File: src/rtl/dmem_access_ctrl.sv
// Two-port data-memory access controller: arbitrates p0/p1, checks alignment/width/range, runs one access per
// transaction (ack in cycle 1, done in cycle 2, one transaction per 3 cycles); requesters hold req until ack.
module dmem_access_ctrl #(
  parameter int unsigned ADDR_LIMIT = 1024,
  parameter bit          FAIR       = 1'b1
) (
  input  logic        clk,
  input  logic        rst_n,
  input  logic        p0_req,
  input  logic        p0_we,
  input  logic [1:0]  p0_width,
  input  logic        p0_sign,
  input  logic [31:0] p0_addr,
  input  logic [31:0] p0_wdata,
  output logic        p0_ack,
  output logic        p0_done,
  output logic [31:0] p0_rdata,
  output logic        p0_err,
  input  logic        p1_req,
  input  logic        p1_we,
  input  logic [1:0]  p1_width,
  input  logic        p1_sign,
  input  logic [31:0] p1_addr,
  input  logic [31:0] p1_wdata,
  output logic        p1_ack,
  output logic        p1_done,
  output logic [31:0] p1_rdata,
  output logic        p1_err,
  output logic        mem_we,
  output logic [1:0]  mem_width,
  output logic        mem_sign,
  output logic [31:0] mem_addr,
  output logic [31:0] mem_wdata,
  input  logic [31:0] mem_rdata
);

  typedef enum logic [1:0] {IDLE, ACCESS, RESP} state_t;

  typedef struct packed {
    logic        we;
    logic [1:0]  width;
    logic        sign;
    logic [31:0] addr;
    logic [31:0] wdata;
  } req_t;

  state_t      state, state_nxt;
  req_t        req_sel, req_q;
  logic        grant, port_q, last_q;
  logic        err_sel, err_q;
  logic [2:0]  nbytes;
  logic [32:0] end_addr;
  logic [31:0] p0_rdata_q, p1_rdata_q;
  logic        p0_err_q, p1_err_q;

  // grant: 0 selects p0, 1 selects p1; only meaningful when some req is high
  always_comb begin
    grant = p1_req;
    if (p0_req && p1_req) grant = FAIR ? ~last_q : 1'b0;
    req_sel = grant ? {p1_we, p1_width, p1_sign, p1_addr, p1_wdata}
                    : {p0_we, p0_width, p0_sign, p0_addr, p0_wdata};
    case (req_sel.width)
      2'b01:   nbytes = 3'd2;
      2'b11:   nbytes = 3'd4;
      default: nbytes = 3'd1;
    endcase
    // 33-bit end address so that wrap past 0xFFFFFFFF is caught as out of range
    end_addr = {1'b0, req_sel.addr} + {30'd0, nbytes} - 33'd1;
    err_sel  = (req_sel.width == 2'b10)
             | ((req_sel.width == 2'b01) & req_sel.addr[0])
             | ((req_sel.width == 2'b11) & (req_sel.addr[1:0] != 2'b00))
             | (end_addr >= 33'(ADDR_LIMIT));
  end

  always_comb begin
    state_nxt = state;
    case (state)
      IDLE:    if (p0_req || p1_req) state_nxt = ACCESS;
      ACCESS:  state_nxt = RESP;
      RESP:    state_nxt = IDLE;
      default: state_nxt = IDLE;
    endcase
  end

  always_ff @(posedge clk or negedge rst_n) begin
    if (!rst_n) state <= IDLE;
    else        state <= state_nxt;
  end

  always_ff @(posedge clk or negedge rst_n) begin
    if (!rst_n) begin
      req_q      <= '0;
      port_q     <= 1'b0;
      last_q     <= 1'b1;
      err_q      <= 1'b0;
      p0_rdata_q <= '0;
      p1_rdata_q <= '0;
      p0_err_q   <= 1'b0;
      p1_err_q   <= 1'b0;
    end else begin
      if (state == IDLE && (p0_req || p1_req)) begin
        req_q  <= req_sel;
        port_q <= grant;
        last_q <= grant;
        err_q  <= err_sel;
      end
      // stores and rejected requests report zero data
      if (state == ACCESS) begin
        if (port_q) begin
          p1_rdata_q <= (req_q.we || err_q) ? 32'd0 : mem_rdata;
          p1_err_q   <= err_q;
        end else begin
          p0_rdata_q <= (req_q.we || err_q) ? 32'd0 : mem_rdata;
          p0_err_q   <= err_q;
        end
      end
    end
  end

  assign p0_ack   = (state == ACCESS) & ~port_q;
  assign p1_ack   = (state == ACCESS) &  port_q;
  assign p0_done  = (state == RESP)   & ~port_q;
  assign p1_done  = (state == RESP)   &  port_q;
  assign p0_rdata = p0_rdata_q;
  assign p1_rdata = p1_rdata_q;
  assign p0_err   = p0_err_q;
  assign p1_err   = p1_err_q;

  assign mem_we    = (state == ACCESS) & req_q.we & ~err_q;
  assign mem_width = req_q.width;
  assign mem_sign  = req_q.sign;
  assign mem_addr  = req_q.addr;
  assign mem_wdata = req_q.wdata;

endmodule

File: config.mk
export PLATFORM = asap7
export DESIGN_NAME = dmem_access_ctrl
export DESIGN_NICKNAME = d
export VERILOG_FILES = /design/src/rtl/dmem_access_ctrl.sv
export SDC_FILE = /design/constraint.sdc
export NUM_CORES = 1
export LEC_CHECK = 0
export ABC_AREA = 1
export ABC_CLOCK_PERIOD_IN_PS = 490
export BUFFER_PORTS_ARGS = -buffer_cell BUFx2_ASAP7_75t_R
export CORE_ASPECT_RATIO = 1.1
export CORE_MARGIN = 0.75
export CORE_UTILIZATION = 30
export CORNER = TC
export DETAILED_ROUTE_END_ITERATION = 8
export GPL_TIMING_DRIVEN = 1
export REMOVE_ABC_BUFFERS = 1
export SLEW_MARGIN = 0
export SYNTH_ARGS = -nofsm -noshare
export SYNTH_HDL_FRONTEND = slang
export SYNTH_SLANG_ARGS = --single-unit
File: constraint.sdc
# times in ps, capacitances in fF
create_clock -name clk -period 490 [get_ports clk]
set_input_delay 98 -clock clk [delete_from_list [all_inputs] [get_ports clk]]
set_output_delay 98 -clock clk [all_outputs]
set_load 2 [all_outputs]
==> results.py <==
metrics = {
    "logic_synthesis": {
        "synth_comb_area_leader": "compound AO/OA/AOI/OAI gates",
        "synth_ff_type": "DFFASRHQNx1",
        "synthArstFlopShare": 1.00,
        "synth_area_leader_cell": "DFFASRHQNx1",
        "synth_xor_area_frac": 0.0590,
        "synth-seq-cells": 139,
        "yosysUniqueCellTypes": 29,
        "syn_area_um2": 147,
        "synth_area_leaders": "DFFASRHQNx1 36%, AO21x1 11%, INVx1 7.6%",
        "syn_inst": 1256,
        "synth_top_area_frac": 0.359,
        "yosys.area_share.adder": 0,
        "synth_compound_area_frac": 0.226,
        "ys_warn_count": 1,
        "synthSimpleGateAreaFrac": 0.215,
        "synth-seq-area-share": 0.359,
        "avgSynthCellArea_um2": 0.117,
    },
    "place": {
        "dpl.hpwl_um": 3070,
        "gp_congestion": 0.559,
        "io_buffers": 309,
        "pre_cts_slack_ps": -48.3,
        "place_area_um2": 185,
    },
    "drt": {
        "wl_per_cell_um": 1.98,
        "wl_um": 3830,
        "drc": 0,
        "antenna_left": 0,
        "drt-initial-drc-count": 242,
        "vias": 12000,
        "drt-vias-per-instance": 6.20,
        "drt_first_pass_iters": 4,
    },
    "clock_network": {
        "cts_hold_buf": 0,
        "h-tree-depth": 4,
        "path_clk_slew_ps": 12,
        "cts_tree": "done",
        "numCtsBuffers": 17,
        "clk_latency_ps": 93,
        "cts_resized": 0,
        "cts_buffer_depth": 2,
        "cts-root-buf": "BUFx8",
        "cts_sinks": 139,
        "postCtsSetupBuffers": 0,
    },
    "grt": {
        "track_usage": 0.0843,
        "grt_pass1_wl_um": 5920,
        "grt-ovfl-total": 0,
        "grt_pass1_vias": 11700,
        "grt_max_degree": 91,
    },
    "die": {
        "io_pins": 310,
        "die_area_um2": 559,
        "start_util": 0.304,
        "die_x_um": 22.6,
        "coreArea_um2": 483,
        "die_h_um": 24.7,
        "rows": 85,
    },
    "power": {
        "power.share.clock": 0.184,
        "pwr-share-seq": 0.256,
        "p_leak_nw": 143,
        "p_int_mw": 1.43,
        "switching_share": 0.399,
        "p_per_area_nw_per_um2": 12400,
        "fin_total_pwr_mw": 2.38,
        "p_switching_mw": 0.949,
        "ir_drop_uv": 4520,
        "p_comb_frac": 0.560,
    },
    "worst_setup_path": {
        "critPathMaxFanout": 7,
        "crit_top_cell": "OAI21x1",
        "reg2reg_from": "last_q",
        "critical_path_class": "reg -> reg",
        "slowest_delay_ps": 62,
        "required_ps": 558,
        "crit_chain": "OAI21x1, BUFx6f, BUFx3, NAND2x1, OAI21x1, XOR2x2, INVx1, NAND2x1, NOR2x1, BUFx3, AOI21x1, OAI21x1, AOI21x1, XOR2x2, OAI21x1, NOR2x1, NAND2x1, OAI21x1, NAND2x1",
        "r2r_slack_ps": 24,
        "reg2regPathDepth": 19,
        "r2r-end": "err_q",
        "end_kind": "flip-flop",
        "crit_arrival_ps": 534,
        "start_kind": "flip-flop",
        "cp_slowest_cell": "DFFASRHQNx1",
    },
    "sta": {
        "max_slew_margin": 0.253,
        "period_minus_slack_ps": 466,
        "drv_slew": 0,
        "clock.fmax_ghz": 2.14,
        "worst_pin_slew_ps": 239,
        "setup_viol": 0,
        "finClkSkew_ps": 19.5,
        "setup_ws_ps": 23.7,
        "hold_viol": 0,
        "rsz0062_at_grt": "false",
        "fin_hold_ws_ps": 37.3,
        "period_share": 0.952,
    },
    "final_layout": {
        "area_growth_pct": 30.9,
        "design_area_um2": 192,
        "drive_gt1_frac": 0.360,
        "diodes": 0,
        "final_nets": 1923,
    },
    "job": {
        "maxCapViolations": 0,
    },
    "status": {
        "status": "finished, final reports clean",
    },
    "worst_hold_path": {
        "hold_path_class": "in -> async",
    },
}
[power groups by stage]
stage	Sequential [mW]	Combinational, mW	Clock (mW)
after global routing	0.616	1.40	0.459
final	0.608	1.33	0.438
after detailed placement	0.615	1.34	0
after CTS	0.609	1.34	0.446
after global placement	0.614	1.33	0
after floorplan	0.607	0.908	0
[through the flow]
step	cells	TNS, ps	util
after detailed placement	1902	-48.3	0.383
after floorplan	1273	-6098	-
after global routing	1934	0	0.398
after global placement	1902	-46.1	0.383
final	1934	0	0.398
after CTS	1934	0	0.398
[registers in the layout, summed over array words and instances (netlist names), 2 cells and up]
register and count:
p0_rdata 32, state 2, mem_wdata 32, p1_rdata 32, mem_width 2, mem_addr 32
[synthesized netlist by cell type, types with 4 or more instances]
cell type    count
AND2x2          25
AND3x1          79
AO21x1         188
AOI21x1         31
BUFx2          112
BUFx3            5
DFFASRHQNx1    139
INVx1          255
NAND2x1        116
NAND2x2          5
NAND3x1         10
NOR2x1          99
NOR3x1           4
OA21x2          52
OAI21x1         65
OR2x2            4
XNOR2x2         15
XOR2x2          38
[cells by family (layout without fill, tap and decap cells)]
group           count (synthesis)  after routing
compound gates                338            338
xor+xnor                       54             54
buf+inv                       379            749
flops                         139            139
other cells                     1            139
simple gates                  345            345
[critical path: cells and delay by family, from the launching register on]
kind | cells | cell delay (ps)
xor+xnor | 2 | 76
simple gates | 6 | 103
buf+inv | 4 | 96
flops | 1 | 62
compound gates | 7 | 113
[cell usage in the layout (no fill, tap or decap), drive strengths merged]
cell type  count
AND2          25
AND3          79
AND4           1
AO21         188
AOI21         31
BUF          480
CKINVDC        1
DFFASRHQN    139
INV          268
NAND2        121
NAND3         10
NOR2         100
NOR3           4
OA21          52
OAI21         65
OAI22          2
OR2            4
OR3            1
TIEHI        139
XNOR2         15
XOR2          39
[final cells by class]
type / instances / area (um2)
Sequential cell: 139 / 52.7
Timing Repair Buffer: 459 / 36.6
Tap cell: 170 / 4.96
Multi-Input combinational cell: 737 / 73.5
Clock buffer: 21 / 5.99
Clock inverter: 11 / 1.21
Tie cell: 139 / 6.08
Inverter: 258 / 11.4
Fill cell: 2507 / 291
[metal layers]
metal / global-route usage / wire length, um / up-vias
M7: 0 / 0 / -
M6: 0 / 0 / 0
M5: 0.0274 / 162 / 0
M4: 0.0309 / 410 / 176
M3: 0.171 / 1870 / 756
M2: 0.182 / 1390 / 6367
M1: - / - / 4684
[worst max-delay path by stage]
| stage | cells past startpoint | endpoint | slack (ps) | startpoint |
|---|---|---|---|---|
| 5_1_grt | 19 | err_q | 1 | last_q |
| 3_3_place_gp | 21 | err_q | -46 | p0_req |
| 6_report | 19 | err_q | 24 | last_q |
| 3_5_place_dp | 21 | err_q | -48 | p0_req |
| 2_1_floorplan | 15 | err_q | -350 | p0_req |
| 4_1_cts | 19 | err_q | 15 | last_q |
No activity file was read; power rests on OpenSTA's default activity.
